### src/rtl/bus_pkg.sv
// Shared constants for the internal bus arbiter: source indices, defaults and
// the conflict-counter update rule.
package bus_pkg;

  localparam int NSRC_DEFAULT = 32'd24;
  localparam logic [7:0] CNT_MAX = 8'hFF;

  localparam logic [4:0] SRC_R0     = 5'd0;
  localparam logic [4:0] SRC_R1     = 5'd1;
  localparam logic [4:0] SRC_R2     = 5'd2;
  localparam logic [4:0] SRC_R3     = 5'd3;
  localparam logic [4:0] SRC_R4     = 5'd4;
  localparam logic [4:0] SRC_R5     = 5'd5;
  localparam logic [4:0] SRC_R6     = 5'd6;
  localparam logic [4:0] SRC_R7     = 5'd7;
  localparam logic [4:0] SRC_R8     = 5'd8;
  localparam logic [4:0] SRC_R9     = 5'd9;
  localparam logic [4:0] SRC_R10    = 5'd10;
  localparam logic [4:0] SRC_R11    = 5'd11;
  localparam logic [4:0] SRC_R12    = 5'd12;
  localparam logic [4:0] SRC_R13    = 5'd13;
  localparam logic [4:0] SRC_R14    = 5'd14;
  localparam logic [4:0] SRC_R15    = 5'd15;
  localparam logic [4:0] SRC_HI     = 5'd16;
  localparam logic [4:0] SRC_LO     = 5'd17;
  localparam logic [4:0] SRC_ZHIGH  = 5'd18;
  localparam logic [4:0] SRC_ZLOW   = 5'd19;
  localparam logic [4:0] SRC_PC     = 5'd20;
  localparam logic [4:0] SRC_MDR    = 5'd21;
  localparam logic [4:0] SRC_INPORT = 5'd22;
  localparam logic [4:0] SRC_CSIGN  = 5'd23;

  typedef enum logic [1:0] {
    ARB_IDLE  = 2'd0,
    ARB_DRIVE = 2'd1,
    ARB_BLOCK = 2'd2
  } arb_mode_e;

  // A conflict in the same cycle as a clear wins, so the new event is never lost.
  function automatic logic [7:0] conflict_cnt_next(input logic [7:0] cnt,
                                                   input logic       hit,
                                                   input logic       clr);
    logic [7:0] nxt;
    if (hit) begin
      if (clr) begin
        nxt = 8'd1;
      end else if (cnt == CNT_MAX) begin
        nxt = CNT_MAX;
      end else begin
        nxt = cnt + 8'd1;
      end
    end else if (clr) begin
      nxt = 8'd0;
    end else begin
      nxt = cnt;
    end
    return nxt;
  endfunction

endpackage

### src/rtl/prio_enc_cnt.sv
// Lowest-index priority encoder over the bus drive enables, with flags for
// "any enable" and "two or more enables".
module prio_enc_cnt
  import bus_pkg::*;
#(
  parameter int NSRC = NSRC_DEFAULT,
  parameter int SELW = $clog2(NSRC)
) (
  input  logic [NSRC-1:0] en,
  output logic [SELW-1:0] idx,
  output logic            any,
  output logic            multi
);

  localparam logic [NSRC-1:0] ONE = {{(NSRC-1){1'b0}}, 1'b1};

  // Scan downward so the lowest set index is the last one written.
  always_comb begin
    idx = '0;
    for (int i = NSRC - 1; i >= 0; i--) begin
      idx = en[i] ? i[SELW-1:0] : idx;
    end
  end

  assign any   = |en;
  assign multi = |(en & (en - ONE));

endmodule

### src/rtl/bus_arbiter_reg.sv
// Registered internal-bus arbiter: one-hot source selection with optional
// output pipeline, idle hold, strict conflict blocking and conflict debug counter.
module bus_arbiter_reg
  import bus_pkg::*;
#(
  parameter int WIDTH = 32'd32,
  parameter int NSRC  = NSRC_DEFAULT,
  parameter int PIPE  = 32'd1,
  parameter int HOLD  = 32'd1,
  parameter int SELW  = $clog2(NSRC)
) (
  input  logic                  clk,
  input  logic                  clr_n,
  input  logic [NSRC*WIDTH-1:0] src_data,
  input  logic [NSRC-1:0]       src_out,
  input  logic                  strict,
  input  logic                  conflict_clr,
  output logic [WIDTH-1:0]      bus_out,
  output logic                  bus_valid,
  output logic [SELW-1:0]       sel_idx,
  output logic                  conflict,
  output logic [7:0]            conflict_cnt
);

  logic [WIDTH-1:0] src_arr_s [NSRC];
  logic [SELW-1:0]  idx_s;
  logic             any_s;
  logic             multi_s;
  arb_mode_e        mode_s;
  logic [WIDTH-1:0] drive_s;
  logic             valid_s;
  logic [SELW-1:0]  sel_next_s;
  logic [WIDTH-1:0] last_s;
  logic [SELW-1:0]  sel_r;
  logic             conflict_r;
  logic [7:0]       cnt_r;

  for (genvar g = 0; g < NSRC; g++) begin : g_unpack
    assign src_arr_s[g] = src_data[g*WIDTH +: WIDTH];
  end

  prio_enc_cnt #(.NSRC(NSRC), .SELW(SELW)) u_prio (
    .en    (src_out),
    .idx   (idx_s),
    .any   (any_s),
    .multi (multi_s)
  );

  always_comb begin
    if (!any_s) begin
      mode_s = ARB_IDLE;
    end else if (multi_s && strict) begin
      mode_s = ARB_BLOCK;
    end else begin
      mode_s = ARB_DRIVE;
    end
  end

  // A blocked or idle cycle leaves the select index where it was.
  always_comb begin
    drive_s    = '0;
    valid_s    = 1'b0;
    sel_next_s = sel_r;
    case (mode_s)
      ARB_DRIVE: begin
        drive_s    = src_arr_s[idx_s];
        valid_s    = 1'b1;
        sel_next_s = idx_s;
      end
      ARB_BLOCK: drive_s = '0;
      ARB_IDLE:  drive_s = (HOLD != 32'sd0) ? last_s : '0;
      default:   drive_s = '0;
    endcase
  end

  if (HOLD != 32'sd0) begin : g_last
    logic [WIDTH-1:0] last_r;
    always_ff @(posedge clk or negedge clr_n) begin
      if (!clr_n) begin
        last_r <= '0;
      end else if (valid_s) begin
        last_r <= drive_s;
      end else begin
        last_r <= last_r;
      end
    end
    assign last_s = last_r;
  end else begin : g_no_last
    assign last_s = '0;
  end

  always_ff @(posedge clk or negedge clr_n) begin
    if (!clr_n) begin
      sel_r      <= '0;
      conflict_r <= 1'b0;
      cnt_r      <= 8'd0;
    end else begin
      sel_r      <= sel_next_s;
      conflict_r <= multi_s | (conflict_r & ~conflict_clr);
      cnt_r      <= conflict_cnt_next(cnt_r, multi_s, conflict_clr);
    end
  end

  if (PIPE != 32'sd0) begin : g_pipe
    logic [WIDTH-1:0] bus_r;
    logic             valid_r;
    always_ff @(posedge clk or negedge clr_n) begin
      if (!clr_n) begin
        bus_r   <= '0;
        valid_r <= 1'b0;
      end else begin
        bus_r   <= drive_s;
        valid_r <= valid_s;
      end
    end
    assign bus_out   = bus_r;
    assign bus_valid = valid_r;
    assign sel_idx   = sel_r;
  end else begin : g_comb
    // Reset still has to force the combinational outputs low.
    assign bus_out   = clr_n ? drive_s : '0;
    assign bus_valid = clr_n & valid_s;
    assign sel_idx   = clr_n ? sel_next_s : '0;
  end

  assign conflict     = conflict_r;
  assign conflict_cnt = cnt_r;

endmodule

### config.mk
export PLATFORM = asap7
export DESIGN_NAME = bus_arbiter_reg
export DESIGN_NICKNAME = d
export VERILOG_FILES = /design/src/rtl/bus_pkg.sv /design/src/rtl/prio_enc_cnt.sv /design/src/rtl/bus_arbiter_reg.sv
export SDC_FILE = /design/constraint.sdc
export NUM_CORES = 1
export LEC_CHECK = 0
export BUFFER_PORTS_ARGS = -buffer_cell BUFx2_ASAP7_75t_R
export CAP_MARGIN = 10
export CORE_AREA = 1 1 27.8 28
export CORNER = TC
export CTS_CLUSTER_SIZE = 10
export DETAILED_ROUTE_END_ITERATION = 10
export DIE_AREA = 0 0 28.8 29
export HOLD_SLACK_MARGIN = 8.0
export PLACE_DENSITY = 0.65
export SYNTH_ARGS = -nofsm -noshare
export SYNTH_HDL_FRONTEND = slang
export SYNTH_SLANG_ARGS = --single-unit
### constraint.sdc
# times in ps, capacitances in fF
create_clock -name clk -period 1340 [get_ports clk]
set_clock_uncertainty 5 [all_clocks]
set_input_delay 134 -clock clk [delete_from_list [all_inputs] [get_ports clk]]
set_output_delay 134 -clock clk [all_outputs]
set_load 5 [all_outputs]
### asap7_excerpts/config.mk
# Excerpt of asap7/config.mk
# The design's config.mk overrides what is set with ?=.
export DONT_USE_CELLS          = *x1p*_ASAP7* *xp*_ASAP7*
export DONT_USE_CELLS          += SDF* ICG*
export IO_PLACER_H             ?= M4
export IO_PLACER_V             ?= M5
export MIN_ROUTING_LAYER       ?= M2
export MIN_CLK_ROUTING_LAYER   ?= M4
export MAX_ROUTING_LAYER       ?= M7
### asap7_excerpts/tech.lef
# Excerpt of asap7/lef/asap7_tech_1x_201209.lef
LAYER M1
  TYPE ROUTING ;
  DIRECTION VERTICAL ;
  PITCH 0.036 ;
  WIDTH 0.018 ;
END M1
LAYER M2
  TYPE ROUTING ;
  DIRECTION HORIZONTAL ;
  WIDTH 0.018 ;
  PITCH 0.045 0.036 ;
END M2
LAYER M3
  TYPE ROUTING ;
  DIRECTION VERTICAL ;
  PITCH 0.036 ;
  WIDTH 0.018 ;
END M3
LAYER M4
  TYPE ROUTING ;
  DIRECTION HORIZONTAL ;
  PITCH 0.048 ;
  WIDTH 0.024 ;
END M4
LAYER M5
  TYPE ROUTING ;
  DIRECTION VERTICAL ;
  PITCH 0.048 ;
  WIDTH 0.024 ;
END M5
LAYER M6
  TYPE ROUTING ;
  DIRECTION HORIZONTAL ;
  PITCH 0.064 ;
  WIDTH 0.032 ;
END M6
LAYER M7
  TYPE ROUTING ;
  DIRECTION VERTICAL ;
  PITCH 0.064 ;
  WIDTH 0.032 ;
  TYPE ROUTING ;
  DIRECTION VERTICAL ;
END M7
# Excerpt of asap7/lef/asap7sc7p5t_28_R_1x_220121a.lef
SITE asap7sc7p5t
  CLASS CORE ;
  SIZE 0.054 BY 0.270 ;
END asap7sc7p5t
### asap7_excerpts/setRC.tcl
# Excerpt of asap7/setRC.tcl
# Resistance in kohm and capacitance in fF, per um of wire. Final timing uses extracted values instead.
set_layer_rc -layer M2 -resistance 4.62311E-02 -capacitance 1.84542E-01
set_layer_rc -layer M3 -resistance 3.63251E-02 -capacitance 1.53955E-01
set_layer_rc -layer M4 -resistance 2.03083E-02 -capacitance 1.89434E-01
set_layer_rc -layer M5 -resistance 1.93005E-02 -capacitance 1.71593E-01
set_layer_rc -layer M6 -resistance 1.18619E-02 -capacitance 1.76146E-01
set_layer_rc -layer M7 -resistance 1.25311E-02 -capacitance 1.47030E-01
set_wire_rc -signal -resistance 3.23151E-02 -capacitance 1.73323E-01
set_wire_rc -clock -resistance 5.13971E-02 -capacitance 1.44549E-01
### asap7_excerpts/cells.lib
/* Parts of the Liberty data used for synthesis and timing (excerpt, values as in the source). It
   holds, for a selection of cell families, the type with the most total area after synthesis (run
   1). Some cells of the worst setup path after layout (run 1) are included. Delay tables are given
   for some arcs of that path. The other tables are samples, cut to their first index points. Units
   and nominal conditions, the same in each file, are given once. Other cells, attributes and tables
   are omitted. */
/* asap7/lib/NLDM/asap7sc7p5t_AO_RVT_TT_nldm_211120.lib.gz */
library (asap7sc7p5t_AO_RVT_TT_nldm_211120) {
  delay_model : table_lookup;
  capacitive_load_unit (1,ff);
  leakage_power_unit : "1pW";
  time_unit : "1ps";
  voltage_unit : "1V";
  nom_temperature : 25;
  nom_voltage : 0.7;
  operating_conditions (PVT_0P7V_25C) {
    process : 1;
    temperature : 25;
    voltage : 0.7;
  }
  cell (AO21x1_ASAP7_75t_R) {
    area : 0.08748;
    leakage_power () {
      value : 121.333;
    }
    pin (Y) {
      direction : output;
      function : "(A1 * A2) + (B)";
    }
    pin (A1) {
      direction : input;
      capacitance : 0.556025;
      rise_capacitance : 0.556025;
      fall_capacitance : 0.547479;
    }
    pin (A2) {
      direction : input;
      capacitance : 0.57002;
      rise_capacitance : 0.57002;
      fall_capacitance : 0.56961;
    }
    pin (B) {
      direction : input;
      capacitance : 0.570737;
      rise_capacitance : 0.56451;
      fall_capacitance : 0.570737;
    }
  }
}
/* asap7/lib/NLDM/asap7sc7p5t_INVBUF_RVT_TT_nldm_220122.lib.gz */
library (asap7sc7p5t_INVBUF_RVT_TT_nldm_211120) {
  lu_table_template (delay_template_7x7_x1) {
    variable_1 : input_net_transition;
    variable_2 : total_output_net_capacitance;
  }
  cell (BUFx10_ASAP7_75t_R) {
    area : 0.20412;
    pin (Y) {
      direction : output;
      function : "A";
      timing () {
        related_pin : "A";
        timing_sense : positive_unate;
        timing_type : combinational;
        cell_fall (delay_template_7x7_x1) {
          index_1 ("5, 10, 20, 40, 80, 160, 320");
          index_2 ("5.76, 11.52, 23.04, 46.08, 92.16, 184.32, 368.64");
          values ( \
            "21.6777, 24.6511, 29.5356, 38.0035, 53.8344, 84.8502, 146.617", \
            "23.5471, 26.4885, 31.3623, 39.8417, 55.6574, 86.6947, 148.462", \
            "27.1776, 30.1376, 35.0221, 43.5095, 59.3371, 90.3602, 152.135", \
            "34.1834, 37.1681, 42.0433, 50.4936, 66.3514, 97.2964, 159.043", \
            "44.8089, 48.0645, 53.2207, 61.8474, 77.7196, 108.656, 170.195", \
            "59.4761, 63.0703, 68.6556, 77.7016, 93.6286, 124.613, 186.242", \
            "79.2877, 83.3689, 89.6327, 99.3516, 115.726, 146.59, 208.137" \
          );
        }
      }
    }
    pin (A) {
      direction : input;
      capacitance : 1.20694;
      rise_capacitance : 1.20694;
      fall_capacitance : 1.20673;
    }
  }
  cell (BUFx2_ASAP7_75t_R) {
    area : 0.0729;
    leakage_power () {
      value : 136.426;
    }
    pin (Y) {
      direction : output;
      function : "A";
    }
    pin (A) {
      direction : input;
      capacitance : 0.534279;
      rise_capacitance : 0.534279;
      fall_capacitance : 0.53423;
    }
  }
}
/* asap7/lib/NLDM/asap7sc7p5t_OA_RVT_TT_nldm_211120.lib.gz */
library (asap7sc7p5t_OA_RVT_TT_nldm_211120) {
  lu_table_template (delay_template_7x7_x1) {
    variable_1 : input_net_transition;
    variable_2 : total_output_net_capacitance;
  }
  power_lut_template (power_template_7x7_x1) {
    variable_1 : input_transition_time;
    variable_2 : total_output_net_capacitance;
  }
  cell (OA211x2_ASAP7_75t_R) {
    area : 0.11664;
    leakage_power () {
      value : 158.446;
    }
    pin (Y) {
      direction : output;
      function : "(A1 * B * C) + (A2 * B * C)";
      internal_power () {
        related_pin : "C";
        when : "(!A1 * A2 * B)";
        rise_power (power_template_7x7_x1) {
          index_1 ("5, 10");
          index_2 ("1.44, 2.88");
          values ( \
            "0.182451, 0.188444", \
            "0.18054, 0.186668" \
          );
        }
      }
    }
    pin (A1) {
      direction : input;
      capacitance : 0.488092;
      rise_capacitance : 0.483123;
      fall_capacitance : 0.488092;
    }
    pin (A2) {
      direction : input;
      capacitance : 0.516908;
      rise_capacitance : 0.516651;
      fall_capacitance : 0.516908;
    }
    pin (B) {
      direction : input;
      capacitance : 0.393812;
      rise_capacitance : 0.393812;
      fall_capacitance : 0.387549;
    }
    pin (C) {
      direction : input;
      capacitance : 0.404454;
      rise_capacitance : 0.404454;
      fall_capacitance : 0.395856;
    }
  }
  cell (OA31x2_ASAP7_75t_R) {
    area : 0.2187;
    pin (Y) {
      direction : output;
      function : "(A1 * B1) + (A2 * B1) + (A3 * B1)";
      timing () {
        related_pin : "A2";
        timing_sense : positive_unate;
        timing_type : combinational;
        cell_fall (delay_template_7x7_x1) {
          index_1 ("5, 10, 20, 40, 80, 160, 320");
          index_2 ("1.44, 2.88, 5.76, 11.52, 23.04, 46.08, 92.16");
          values ( \
            "23.8857, 27.4228, 33.2223, 43.3757, 62.4326, 99.9684, 174.819", \
            "25.143, 28.68, 34.4989, 44.6473, 63.7271, 101.252, 176.099", \
            "27.5846, 31.1155, 36.9496, 47.092, 66.1689, 103.7, 178.553", \
            "31.8682, 35.4348, 41.3343, 51.5151, 70.5757, 108.117, 182.954", \
            "37.9907, 41.7506, 47.8251, 58.2469, 77.5448, 115.146, 189.956", \
            "46.1125, 50.1202, 56.4842, 67.146, 86.559, 124.349, 199.326", \
            "56.4818, 61.1617, 67.9788, 79.1403, 98.6145, 136.425, 211.063" \
          );
        }
      }
    }
    pin (A1) {
      direction : input;
      capacitance : 0.881756;
      rise_capacitance : 0.865563;
      fall_capacitance : 0.881756;
    }
    pin (A2) {
      direction : input;
      capacitance : 0.886317;
      rise_capacitance : 0.871746;
      fall_capacitance : 0.886317;
    }
    pin (A3) {
      direction : input;
      capacitance : 1.06364;
      rise_capacitance : 1.06364;
      fall_capacitance : 1.06217;
    }
    pin (B1) {
      direction : input;
      capacitance : 0.5018;
      rise_capacitance : 0.5018;
      fall_capacitance : 0.494049;
    }
  }
}
/* asap7/lib/NLDM/asap7sc7p5t_SEQ_RVT_TT_nldm_220123.lib */
library (asap7sc7p5t_SEQ_RVT_TT_nldm_220123) {
  cell (DFFASRHQNx1_ASAP7_75t_R) {
    area : 0.37908;
    leakage_power () {
      value : 288.555;
    }
    pin (QN) {
      direction : output;
      function : "IQN";
    }
    pin (CLK) {
      direction : input;
      capacitance : 0.462899;
      rise_capacitance : 0.462899;
      fall_capacitance : 0.461096;
    }
    pin (D) {
      direction : input;
      capacitance : 0.561679;
      rise_capacitance : 0.561679;
      fall_capacitance : 0.558755;
    }
    pin (RESETN) {
      direction : input;
      capacitance : 0.73979;
      rise_capacitance : 0.73979;
      fall_capacitance : 0.737324;
    }
    pin (SETN) {
      direction : input;
      capacitance : 1.07945;
      rise_capacitance : 1.07724;
      fall_capacitance : 1.07945;
    }
    ff (IQN,IQNN) {
      clear : "!SETN";
      clocked_on : "CLK";
      next_state : "!D";
      preset : "!RESETN";
    }
  }
}
/* asap7/lib/NLDM/asap7sc7p5t_SIMPLE_RVT_TT_nldm_211120.lib.gz */
library (asap7sc7p5t_SIMPLE_RVT_TT_nldm_211120) {
  lu_table_template (delay_template_7x7_x1) {
    variable_1 : input_net_transition;
    variable_2 : total_output_net_capacitance;
  }
  cell (AND3x1_ASAP7_75t_R) {
    area : 0.08748;
    leakage_power () {
      value : 100.76;
    }
    pin (Y) {
      direction : output;
      function : "(A * B * C)";
    }
    pin (A) {
      direction : input;
      capacitance : 0.589755;
      rise_capacitance : 0.589102;
      fall_capacitance : 0.589755;
    }
    pin (B) {
      direction : input;
      capacitance : 0.553015;
      rise_capacitance : 0.553015;
      fall_capacitance : 0.541101;
    }
    pin (C) {
      direction : input;
      capacitance : 0.55229;
      rise_capacitance : 0.55229;
      fall_capacitance : 0.539277;
    }
  }
  cell (OR3x1_ASAP7_75t_R) {
    area : 0.08748;
    pin (Y) {
      direction : output;
      function : "(A) + (B) + (C)";
      timing () {
        related_pin : "B";
        timing_sense : positive_unate;
        timing_type : combinational;
        cell_fall (delay_template_7x7_x1) {
          index_1 ("5, 10, 20, 40, 80, 160, 320");
          index_2 ("0.72, 1.44, 2.88, 5.76, 11.52, 23.04, 46.08");
          values ( \
            "27.4302, 31.0292, 36.947, 47.2419, 66.3424, 103.807, 178.462", \
            "28.5706, 32.1562, 38.094, 48.3869, 67.5059, 104.964, 179.622", \
            "30.9661, 34.5532, 40.4876, 50.7821, 69.9154, 107.366, 182.025", \
            "35.4464, 39.0772, 45.0603, 55.3883, 74.5117, 111.955, 186.613", \
            "42.1911, 46.0072, 52.2006, 62.8343, 82.1971, 119.682, 194.327", \
            "52.2049, 56.285, 62.7755, 73.5906, 93.0974, 131.046, 205.641", \
            "67.7803, 72.1708, 79.2073, 90.3937, 110.074, 147.822, 223.104" \
          );
        }
      }
    }
    pin (A) {
      direction : input;
      capacitance : 0.591509;
      rise_capacitance : 0.591509;
      fall_capacitance : 0.589412;
    }
    pin (B) {
      direction : input;
      capacitance : 0.553062;
      rise_capacitance : 0.541743;
      fall_capacitance : 0.553062;
    }
    pin (C) {
      direction : input;
      capacitance : 0.553348;
      rise_capacitance : 0.540973;
      fall_capacitance : 0.553348;
    }
  }
}
### Cells and area after synthesis (run 1), for the excerpt's cell types

Cells by type
* OA211x2: count 344, area 40.124 µm²
* DFFASRHQNx1: count 79, area 29.947 µm²
* AO21x1: count 224, area 19.596 µm²
* BUFx2: count 217, area 15.819 µm²
* AND3x1: count 156, area 13.647 µm²
* OA31x2: count 32, area 6.998 µm²
* OR3x1: count 24, area 2.100 µm²
* other types (32): count 727, area 70.626 µm²
* all cells: count 1803, area 198.857 µm²

### Worst setup path after layout (run 1), arc by arc

Loads are pin plus wire capacitance. Wire resistance can move a delay away from a plain table lookup.

* kind: input port to flip-flop
* arrival at the input port: 134.0 ps

Arcs
* BUFx2: pins A -> Y, transitions fall -> fall, wire delay to the input 0.0 ps, input slew 0.1 ps, fanout 13, load capacitance 14.08 fF, cell delay 35.6 ps, output arrival 169.7 ps
* INVx1: pins A -> Y, transitions fall -> rise, wire delay to the input 5.6 ps, input slew 59.4 ps, fanout 25, load capacitance 25.43 fF, cell delay 122.6 ps, output arrival 297.9 ps
* AND2x2: pins A -> Y, transitions rise -> rise, wire delay to the input 4.6 ps, input slew 238.1 ps, fanout 28, load capacitance 18.16 fF, cell delay 77.5 ps, output arrival 379.9 ps
* OAI21x1: pins B -> Y, transitions rise -> fall, wire delay to the input 6.3 ps, input slew 94.1 ps, fanout 34, load capacitance 25.32 fF, cell delay 105.2 ps, output arrival 491.4 ps
* BUFx10: pins A -> Y, transitions fall -> fall, wire delay to the input 4.2 ps, input slew 179.2 ps, fanout 27, load capacitance 20.95 fF, cell delay 67.2 ps, output arrival 562.9 ps
* BUFx24: pins A -> Y, transitions fall -> fall, wire delay to the input 7.1 ps, input slew 39.2 ps, fanout 112, load capacitance 76.13 fF, cell delay 38.2 ps, output arrival 608.1 ps
* OA211x2: pins C -> Y, transitions fall -> fall, wire delay to the input 70.0 ps, input slew 221.1 ps, fanout 1, load capacitance 0.72 fF, cell delay 96.2 ps, output arrival 774.3 ps
* OR3x1: pins B -> Y, transitions fall -> fall, wire delay to the input 0.1 ps, input slew 19.7 ps, fanout 1, load capacitance 0.50 fF, cell delay 29.8 ps, output arrival 804.1 ps
* OA211x2: pins B -> Y, transitions fall -> fall, wire delay to the input 0.0 ps, input slew 15.3 ps, fanout 1, load capacitance 1.00 fF, cell delay 37.3 ps, output arrival 841.5 ps
* OA31x2: pins A2 -> Y, transitions fall -> fall, wire delay to the input 0.1 ps, input slew 17.5 ps, fanout 2, load capacitance 2.62 fF, cell delay 29.8 ps, output arrival 871.4 ps
* OAI21x1: pins B -> Y, transitions fall -> rise, wire delay to the input 0.2 ps, input slew 17.7 ps, fanout 1, load capacitance 0.65 fF, cell delay 9.3 ps, output arrival 880.8 ps

* data arrival time: 880.9 ps
* required time: 1369.7 ps
* slack: 488.8 ps

==> metrics.md, run 1 <==
| Metric | Value |
|---|---|
| CTS Buf Count | 9 |
| Synth top area share | 20.2% |
| Crit path kind | in -> reg |
| Largest net degree at the start of global routing | 191 |
| Hold WS | 52.9 ps |
| Synth top cells by count | OA211x2, AO21x1, BUFx2, AND3x1, INVx1 |
| DPL Wire Length | 8.25 mm |
| Resized cells post-CTS | 0 |
| Top_reg_cell synth | DFFASRHQNx1 |
| Worst hold path type | reg -> reg |
| Worst VDD drop | 0.485 mV |
| CP required | 1370 ps |
| Max-slew violations | 0 |
| Worst-margin pin slew | 282 ps |
| Synth area leaders | OA211x2, DFFASRHQNx1, AO21x1 |
| I/O pins | 843 |
| DR WL M3 | 4.20 mm |
| Rows | 99 |
| Syn avg cell area | 0.110 um2 |
| Cells after synthesis | 1803 |
| Grt ovf | 0 |
| Final ANT Viol Nets | 0 |
| Mapped cell area | 199 um2 |
| H-tree levels | 3 |
| Drt total wl | 10.5 mm |
| Leakage | 212 nW |
| Layout Area Growth over Synthesis | 31.5% |
| First-pass GRT wire length | 14.0 mm |
| Clock-pin slew on the worst setup and hold paths | 20 ps |
| Cell variety after synth | 39 |
| CP Cell Sequence | BUFx2, INVx1, AND2x2, OAI21x1, BUFx10, BUFx24, OA211x2, OR3x1, OA211x2, OA31x2, OAI21x1 |
| Hold buffer count at cts | 0 |
| Max FO, Critical Path | 112 |
| Wire per inst | 3.77 um |
| Synthesis Warnings | 1 |
| Vias per inst | 8.47 |
| GRT Total Usage | 14.3% |
| Clock Tree Root | BUFx8 |
| # diodes | 0 |
| Buf/Inv on CP | 4 |
| Critical-path top delay cell | INVx1 |
| Drt drc | 0 |
| Starting density of the core | 27.8% |
| Vias in the first global route | 20800 |
| Port Buffers | 842 |
| Routed M2 length | 3.45 mm |
| Tcrit/Tclk final | 63.5% |
| CTS tree | done |
| Nets@finish | 3334 |
| Synth area leader | OA211x2 |
| Die ar. | 835 um2 |
| Top sig layer | M6 |
| Die Ht | 29 um |
| Setup Fix Bufs, Post-CTS | 0 |
| Share of layout cells above drive strength 1 | 57.0% |
| Die Wd | 28.8 um |
| Core box area | 714 um2 |
| DRT iter0 DRCs | 961 |
| Worst Setup Start Kind | input pin |
| Via count | 23600 |
| Worst path max stage delay | 123 ps |
| Final setup viols | 0 |
| Sequential area share after synthesis | 15.1% |
| TNS Setup | 0 ps |
| FMAX | 1170 MHz |
| Seq cells post-synth | 79 |
| Async set-reset flop share out of synthesis | 100% |
| Most frequent cell after synthesis | OA211x2 |
| Wire length on M4 | 1.99 mm |
| Worst slew margin | 11.9% |
| Final min period | 851 ps |
| Power per cell area | 1170 mW/mm2 |
| CP Capture Type | flop |
| RSZ-0062 raised after global routing | false |
| Worst skew pair latency | 59 ps |
| Sink Count | 79 |
| Status | finished clean |
| Arr. time, crit path | 881 ps |
| CTS Buffer Depth | 2 |
| Hold Fails Final Rpt | 0 |
| Placer Congestion | 0.627 |
| Max-cap violation count | 0 |
| Drt pass-1 iters | 5 |
| Family with the most delay on the worst path | compound AO/OA/AOI/OAI gates |
report_power, final:
part	switching, mW	internal (mW)
clock network	0.0310	0.0283
registers	0.00451	0.0613
logic	0.0845	0.0963
layer usage:
layer  vias to the layer above  global-route usage, %
M1                        8301                      -
M2                       12200                   30.5
M3                        2537                   24.1
M4                         594                   10.0
M5                          12                   6.42
M6                           0                      0
M7                           -                      0
layout make-up:
cell class,count,area [um2]
tie,79,3.46
fill,3798,453
inverter,156,6.87
clock inverter,6,0.860
tap,248,7.23
timing repair buffer,870,65.8
clock buffer,10,1.75
sequential,79,29.9
multi-input combinational,1343,145
flip-flops by register name, indices dropped and copies added, names as in the netlist:
register / flops
sel_idx: 5
g_last.last_r: 32
bus_out: 32
conflict_cnt: 8
bus_valid: 1
conflict: 1
cell families after synthesis:
group,share of synthesized area (%)
fa+ha+maj,0.132
simple gates,20.8
compound gates,52.2
other cells,0.0220
flops,15.1
buf+inv,11.8
stage by stage:
step                      instance area [um2]  power, mW  setup WS [ps]  cells  utilization [%]
after floorplan                           202      0.182            807   1881                -
after global placement                    257      0.245            524   2771             36.0
after detailed placement                  257      0.245            521   2771             36.0
after CTS                                 260      0.304            588   2787             36.3
after global routing                      261      0.317            493   2791             36.6
final                                     261      0.306            489   2791             36.6
worst paths after layout:
check                            startpoint                end  slack [ps]  depth (start not counted)
max                              src_out[0]  g_last.last_r[27]         489                         11
min in group asynchronous             clr_n   g_last.last_r[7]          77                          1
max in group asynchronous             clr_n  g_last.last_r[19]        1123                          2
max reg2reg                 conflict_cnt[0]    conflict_cnt[5]        1056                          6
min reg2reg                g_last.last_r[4]         bus_out[4]          53                          1
min                        g_last.last_r[4]         bus_out[4]          53                          1
cell usage in the layout (no fill, tap or decap), types with 10 or more instances in the layout:
master,instances
AND3x1,156
AND4x1,21
OR3x1,24
NOR2x1,38
AO21x1,221
BUFx8,10
TIEHIx1,79
BUFx3,17
OAI21x1,47
AND2x2,37
OR2x2,51
OA211x2,344
AO21x2,11
OA31x2,32
AO221x1,119
NAND2x1,74
DFFASRHQNx1,79
OR4x1,38
OA21x2,73
BUFx2,841
INVx1,155
Power figures use the tool's default switching activity.
==> run 2, diff against run 1 <==
clock period = 850 ps   (was 1340 ps; I/O delays follow)
==> run 2 against run 1 <==
Compared with the run above:
- critical path depth stayed put
- cell count is 0.11% higher
- sequential share of layout area hardly changed
- setup slack worse by 220 ps
- cell area is 0.10% lower
- first-iteration DRC count is 6.6% lower
- die area stayed put
- non-clock buffer count is 3 higher
- count of clock-buffer cells in the layout stayed put
==> metrics.md, run 2 (synthesized netlist as in run 1, its figures left out) <==
| Metric | Value |
|---|---|
| Status | finished clean |
| Sink Count | 79 (unchanged) |
| Final setup viols | 0 (unchanged) |
| CTS Buf Count | 9 (unchanged) |
| Grt ovf | 0 (unchanged) |
| I/O pins | 843 (unchanged) |
| Worst hold path type | in -> async |
| Layout Area Growth over Synthesis | 31.3% |
| CTS tree | done |
| Hold buffer count at cts | 0 (unchanged) |
| Place WS | 231 ps (-290 ps) |
| Clock Tree Root | BUFx8 |
| Worst skew pair latency | 58 ps (about the same) |
| Max-slew violations | 0 (unchanged) |
| Starting density of the core | 27.8% (unchanged) |
| CP Capture Type | flop |
| Share of layout cells above drive strength 1 | 57.0% (about the same) |
| Port Buffers | 842 (unchanged) |
| Vias in the first global route | 20800 (-0.15%) |
| Setup Fix Bufs, Post-CTS | 0 (unchanged) |
| CP Cell Sequence | BUFx2, INVx1, AOI21x1, OR2x2, AND2x2, OAI21x1, BUFx10, OA211x2, OR4x1, AO32x1, AO22x1 |
| Resized cells post-CTS | 0 (unchanged) |
| Most frequent cells in the layout | BUFx2, OA211x2, AO21x1 |
| Final ANT Viol Nets | 0 (unchanged) |
| Final Non-Filler Cells | 2794 (+0.11%) |
| Worst slew margin | 8.02% (-3.9 points) |
| Core box area | 714 um2 (unchanged) |
| Fin util | 36.5% (-0.037 points) |
| Wire per inst | 3.71 um (-1.7%) |
| Die ar. | 835 um2 (unchanged) |
| Clock-pin slew on the worst setup and hold paths | 20 ps (about the same) |
| FF-to-FF Start | conflict_cnt[0] |
| Placed cell count | 2777 (+0.22%) |
| Hold WS | 28.2 ps (-24.6 ps) |
| Commonest non-fill, non-tap cell in the layout | BUFx2 |
| Via count | 23600 (-0.15%) |
| Max-cap violation count | 0 (unchanged) |
| GRT Total Usage | 14.0% (-0.23 points) |
| Drt drc | 0 (unchanged) |
| Buf/Inv on CP | 3 (-1) |
| DPL Wire Length | 8.08 mm (-2.1%) |
| Largest net degree at the start of global routing | 174 (-8.9%) |
| Max FO, Critical Path | 85 (-24%) |
| Worst Setup SP | src_out[3] |
| Power per cell area | 1840 mW/mm2 (+57%) |
| Tcrit/Tclk final | 68.9% |
| Arr. time, crit path | 631 ps (-249 ps) |
| Leakage | 210 nW (-0.61%) |
| Worst path max stage delay | 85 ps (-38 ps) |
| CP required | 896 ps (-474 ps) |
| Worst Setup Start Kind | input pin |
| Setup ws final | 264 ps (-224 ps) |
| First-pass GRT wire length | 13.9 mm (-1.1%) |
| DR WL M3 | 4.12 mm (-1.7%) |
| Nets@finish | 3337 (+0.090%) |
| Routed M2 length | 3.50 mm (+1.6%) |
| RSZ-0062 raised after global routing | false |
| FMAX | 1710 MHz |
| H-tree levels | 3 (unchanged) |
| CTS Buffer Depth | 2 (unchanged) |
| Top sig layer | M7 |
| Rows | 99 (unchanged) |
| Family with the most delay on the worst path | compound AO/OA/AOI/OAI gates |
| Drt total wl | 10.4 mm (-1.6%) |
| Worst VDD drop | 0.733 mV (+51%) |
| Drt pass-1 iters | 5 (unchanged) |
| Final min period | 586 ps |
| Die Wd | 28.8 um (unchanged) |
| Crit path kind | in -> reg |
| Placer Congestion | 0.616 (-1.8%) |
| TNS Setup | 0 ps (unchanged) |
| Hold Fails Final Rpt | 0 (unchanged) |
| Vias per inst | 8.45 (-0.26%) |
| DRT iter0 DRCs | 898 (-6.6%) |
| Critical-path top delay cell | OAI21x1 |
| # diodes | 0 (unchanged) |
| Die Ht | 29 um (unchanged) |
| Wire length on M4 | 1.77 mm (-11%) |
| Worst-margin pin slew | 294 ps (+12.5 ps) |
[run 2: cell count changes in the layout (fill, tap and decap cells not counted), sizes merged]
cell / change
BUF: +3
[run 2: worst paths after layout]
| check | endpoint | slack (ps) | depth (start not counted) |
|---|---|---|---|
| worst max-delay path | bus_out[19] | 264 | 11 |
| max in group asynchronous | g_last.last_r[19] | 690 | 2 |
| worst min-delay path | bus_out[7] | 28 | 1 |
| min in group clk | conflict_cnt[6] | 39 | 2 |
| worst min register to register | bus_out[15] | 54 | 1 |
| worst max register to register | conflict_cnt[5] | 563 | 6 |
[run 2: where the power goes]
| group | internal [mW] | total [mW] | leakage [nW] | switching (mW) |
|---|---|---|---|---|
| sequential | 0.0967 | 0.103 | 13.2 | 0.00650 |
| combinational | 0.150 | 0.283 | 194 | 0.132 |
| clock | 0.0447 | 0.0940 | 3.20 | 0.0493 |
[run 2: routing by layer]
layer  vias up  GRT usage [%]
M6           2              0
M3        2418           23.6
M2       12200           30.7
M5           6           7.10
M7           -              0
M4         626           8.41
M1        8307              -
[run 2: cell type report]
cell class | count | area, um2
inverter | 156 | 6.87
multi-input combinational | 1343 | 145
sequential | 79 | 29.9
tie | 79 | 3.46
fill | 3869 | 453
tap | 248 | 7.23
clock buffer | 10 | 1.75
timing repair buffer | 873 | 65.6
clock inverter | 6 | 0.860
[run 2: per-stage QoR]
stage / instance area [um2] / power (mW)
finish: 261 / 0.480
global route: 261 / 0.496
CTS: 261 / 0.479
detailed placement: 258 / 0.385
global placement: 258 / 0.385
floorplan: 202 / 0.287
==> run 3, diff against run 2 <==
clock period = 578 ps   (was 850 ps; I/O delays follow)
==> run 3 against run 2 <==
Compared with the run above:
- the run now ends with slew limit unresolved
- combinational power rose by 49%
- core utilization rose by 0.51 points
- via count rose by 0.38%
- non-clock buffer count rose by 40
- power rose by 46%
- cell area rose by 1.4%
- critical path type unchanged
==> metrics.md, run 3 (synthesized netlist as in run 1, its figures left out) <==
| Metric | Value |
|---|---|
| CTS Buf Count | 9 (unchanged) |
| Hold buffer count at cts | 1 (+1) |
| Grt M4 use | 9.30% (+0.90 points) |
| Commonest non-fill, non-tap cell in the layout | BUFx2 |
| Most used routing layer | M2 |
| FF-to-FF Start | conflict_cnt[0] |
| Worst-margin pin slew | 338 ps (+43.3 ps) |
| CTS tree | done |
| M3 usage | 24.3% (+0.66 points) |
| Worst Setup Start Kind | input pin |
| Hold WS | 12.2 ps (-16.0 ps) |
| Via count | 23700 (+0.38%) |
| Share of layout cells above drive strength 1 | 57.7% (+0.65 points) |
| Layout Area Growth over Synthesis | 33.1% |
| Power Total | 0.703 mW (+46%) |
| Max-cap violation count | 0 (unchanged) |
| Tcrit/Tclk final | 86.0% |
| Worst path max stage delay | 87 ps (+2 ps) |
| I/O pins | 843 (unchanged) |
| Leakage | 217 nW (+3.4%) |
| Arr. time, crit path | 542 ps (-90 ps) |
| GRT Total Usage | 14.1% (+0.062 points) |
| Vias per inst | 8.36 (-1.0%) |
| Placer Congestion | 0.640 (+3.8%) |
| Final ANT Viol Nets | 0 (unchanged) |
| Wire per inst | 3.67 um (-0.93%) |
| Worst hold path type | in -> reg |
| Worst skew pair latency | 57 ps (about the same) |
| Worst slew margin | -5.51% (-14 points) |
| Hold Fails Final Rpt | 0 (unchanged) |
| DPL Wire Length | 8.36 mm (+3.5%) |
| Die Ht | 29 um (unchanged) |
| Drt drc | 0 (unchanged) |
| Drt pass-1 iters | 5 (unchanged) |
| Die Wd | 28.8 um (unchanged) |
| Hold path start | conflict_clr |
| RR Endpoint | conflict_cnt[4] |
| Hold path depth | 2 |
| Crit path kind | in -> reg |
| Reg2reg path depth | 6 (unchanged) |
| H-tree levels | 3 (unchanged) |
| Critical-path top delay cell | OA211x2 |
| CTS Buffer Depth | 2 (unchanged) |
| Nets@finish | 3377 (+1.2%) |
| Fillers | 3842 (-0.70%) |
| Power per cell area | 2660 mW/mm2 (+44%) |
| Grt ovf | 0 (unchanged) |
| Starting density of the core | 27.8% (unchanged) |
| Final setup viols | 0 (unchanged) |
| Drt total wl | 10.4 mm (+0.45%) |
| Port Buffers | 842 (unchanged) |
| Setup Fix Bufs, Post-CTS | 0 (unchanged) |
| DRT iter0 DRCs | 932 (+3.8%) |
| Clock Tree Root | BUFx8 |
| First-pass GRT wire length | 13.9 mm (+0.26%) |
| Most frequent cells in the layout | BUFx2, OA211x2, AO21x1 |
| Resized cells post-CTS | 0 (unchanged) |
| Rows | 99 (unchanged) |
| Largest net degree at the start of global routing | 133 (-24%) |
| Worst VDD drop | 1.33 mV (+81%) |
| CP required | 623 ps (-273 ps) |
| Status | finished, violations left |
| Failing checks | slew limit |
| Clock-pin slew on the worst setup and hold paths | 18 ps (-2 ps) |
| Die ar. | 835 um2 (unchanged) |
| M2 GRT Util | 30.0% (-0.72 points) |
| Final min period | 497 ps |
| Sink Count | 79 (unchanged) |
| CP Capture Type | flop |
| Max-slew violations | 40 (+40) |
| R2R setup slack | 288 ps (-275 ps) |
| FMAX | 2010 MHz |
| Max FO, Critical Path | 132 (+55%) |
| TNS Setup | 0 ps (unchanged) |
| CP Cell Sequence | BUFx2, INVx1, AO21x1, AO21x2, BUFx10, OA211x2, AO221x1, OA211x2, OAI21x1, AO221x1, OAI21x1 |
| Vias in the first global route | 21000 (+1.1%) |
| Core box area | 714 um2 (unchanged) |
| RSZ-0062 raised after global routing | false |
| # diodes | 0 (unchanged) |
| Hold Crit Endpoint | conflict_cnt[6] |
run 3: where the power goes:
part           internal (mW)  switching, mW  leakage, nW
logic                  0.226          0.196          201
registers              0.142        0.00965         13.2
clock network         0.0654         0.0636         2.96
run 3: metrics by stage:
step | instance area, um2 | worst slack [ps] | util, % | std cells
floorplan | 202 | 121 | - | 1881
global route | 265 | 83.9 | 37.1 | 2833
finish | 265 | 81.0 | 37.1 | 2833
detailed placement | 262 | 52.7 | 36.7 | 2817
CTS | 265 | 112 | 37.1 | 2833
global placement | 262 | 52.3 | 36.7 | 2817
run 3: layer usage:
metal	wire (um)	part of all wire, %	vias to the layer above
M1	-	-	8386
M2	3480	33	12300
M3	4170	40	2463
M4	1860	18	582
M5	901	8.7	4
M6	4	0.038	0
M7	0	0	-
run 3: how the worst max path moves through the flow:
stage	startpoint	to	slack, ps	cells past startpoint
3_5_place_dp	src_out[8]	g_last.last_r[31]	53	11
4_1_cts	src_out[8]	g_last.last_r[31]	112	11
2_1_floorplan	src_out[4]	g_last.last_r[26]	121	14
3_3_place_gp	src_out[8]	g_last.last_r[31]	52	11
6_report	src_out[8]	bus_out[9]	81	11
5_1_grt	src_out[16]	bus_out[30]	84	12
run 3: worst max-delay path, delay by kind of cell:
family                 cells  cell delay, ps
buffers and inverters      3              78
AO/OA/AOI/OAI              8             301
run 3: cell type report:
| class | count | area [um2] | share of cell area [%] |
|---|---|---|---|
| clock inverters | 4 | 0.365 | 0.138 |
| repair buffers | 913 | 69.6 | 26.3 |
| well taps | 248 | 7.23 | 2.73 |
| flip-flops and latches | 79 | 29.9 | 11.3 |
| clock buffers | 11 | 1.85 | 0.699 |
| multi-input cells | 1343 | 145 | 54.9 |
| inverters | 156 | 6.87 | 2.59 |
| tie cells | 79 | 3.46 | 1.31 |
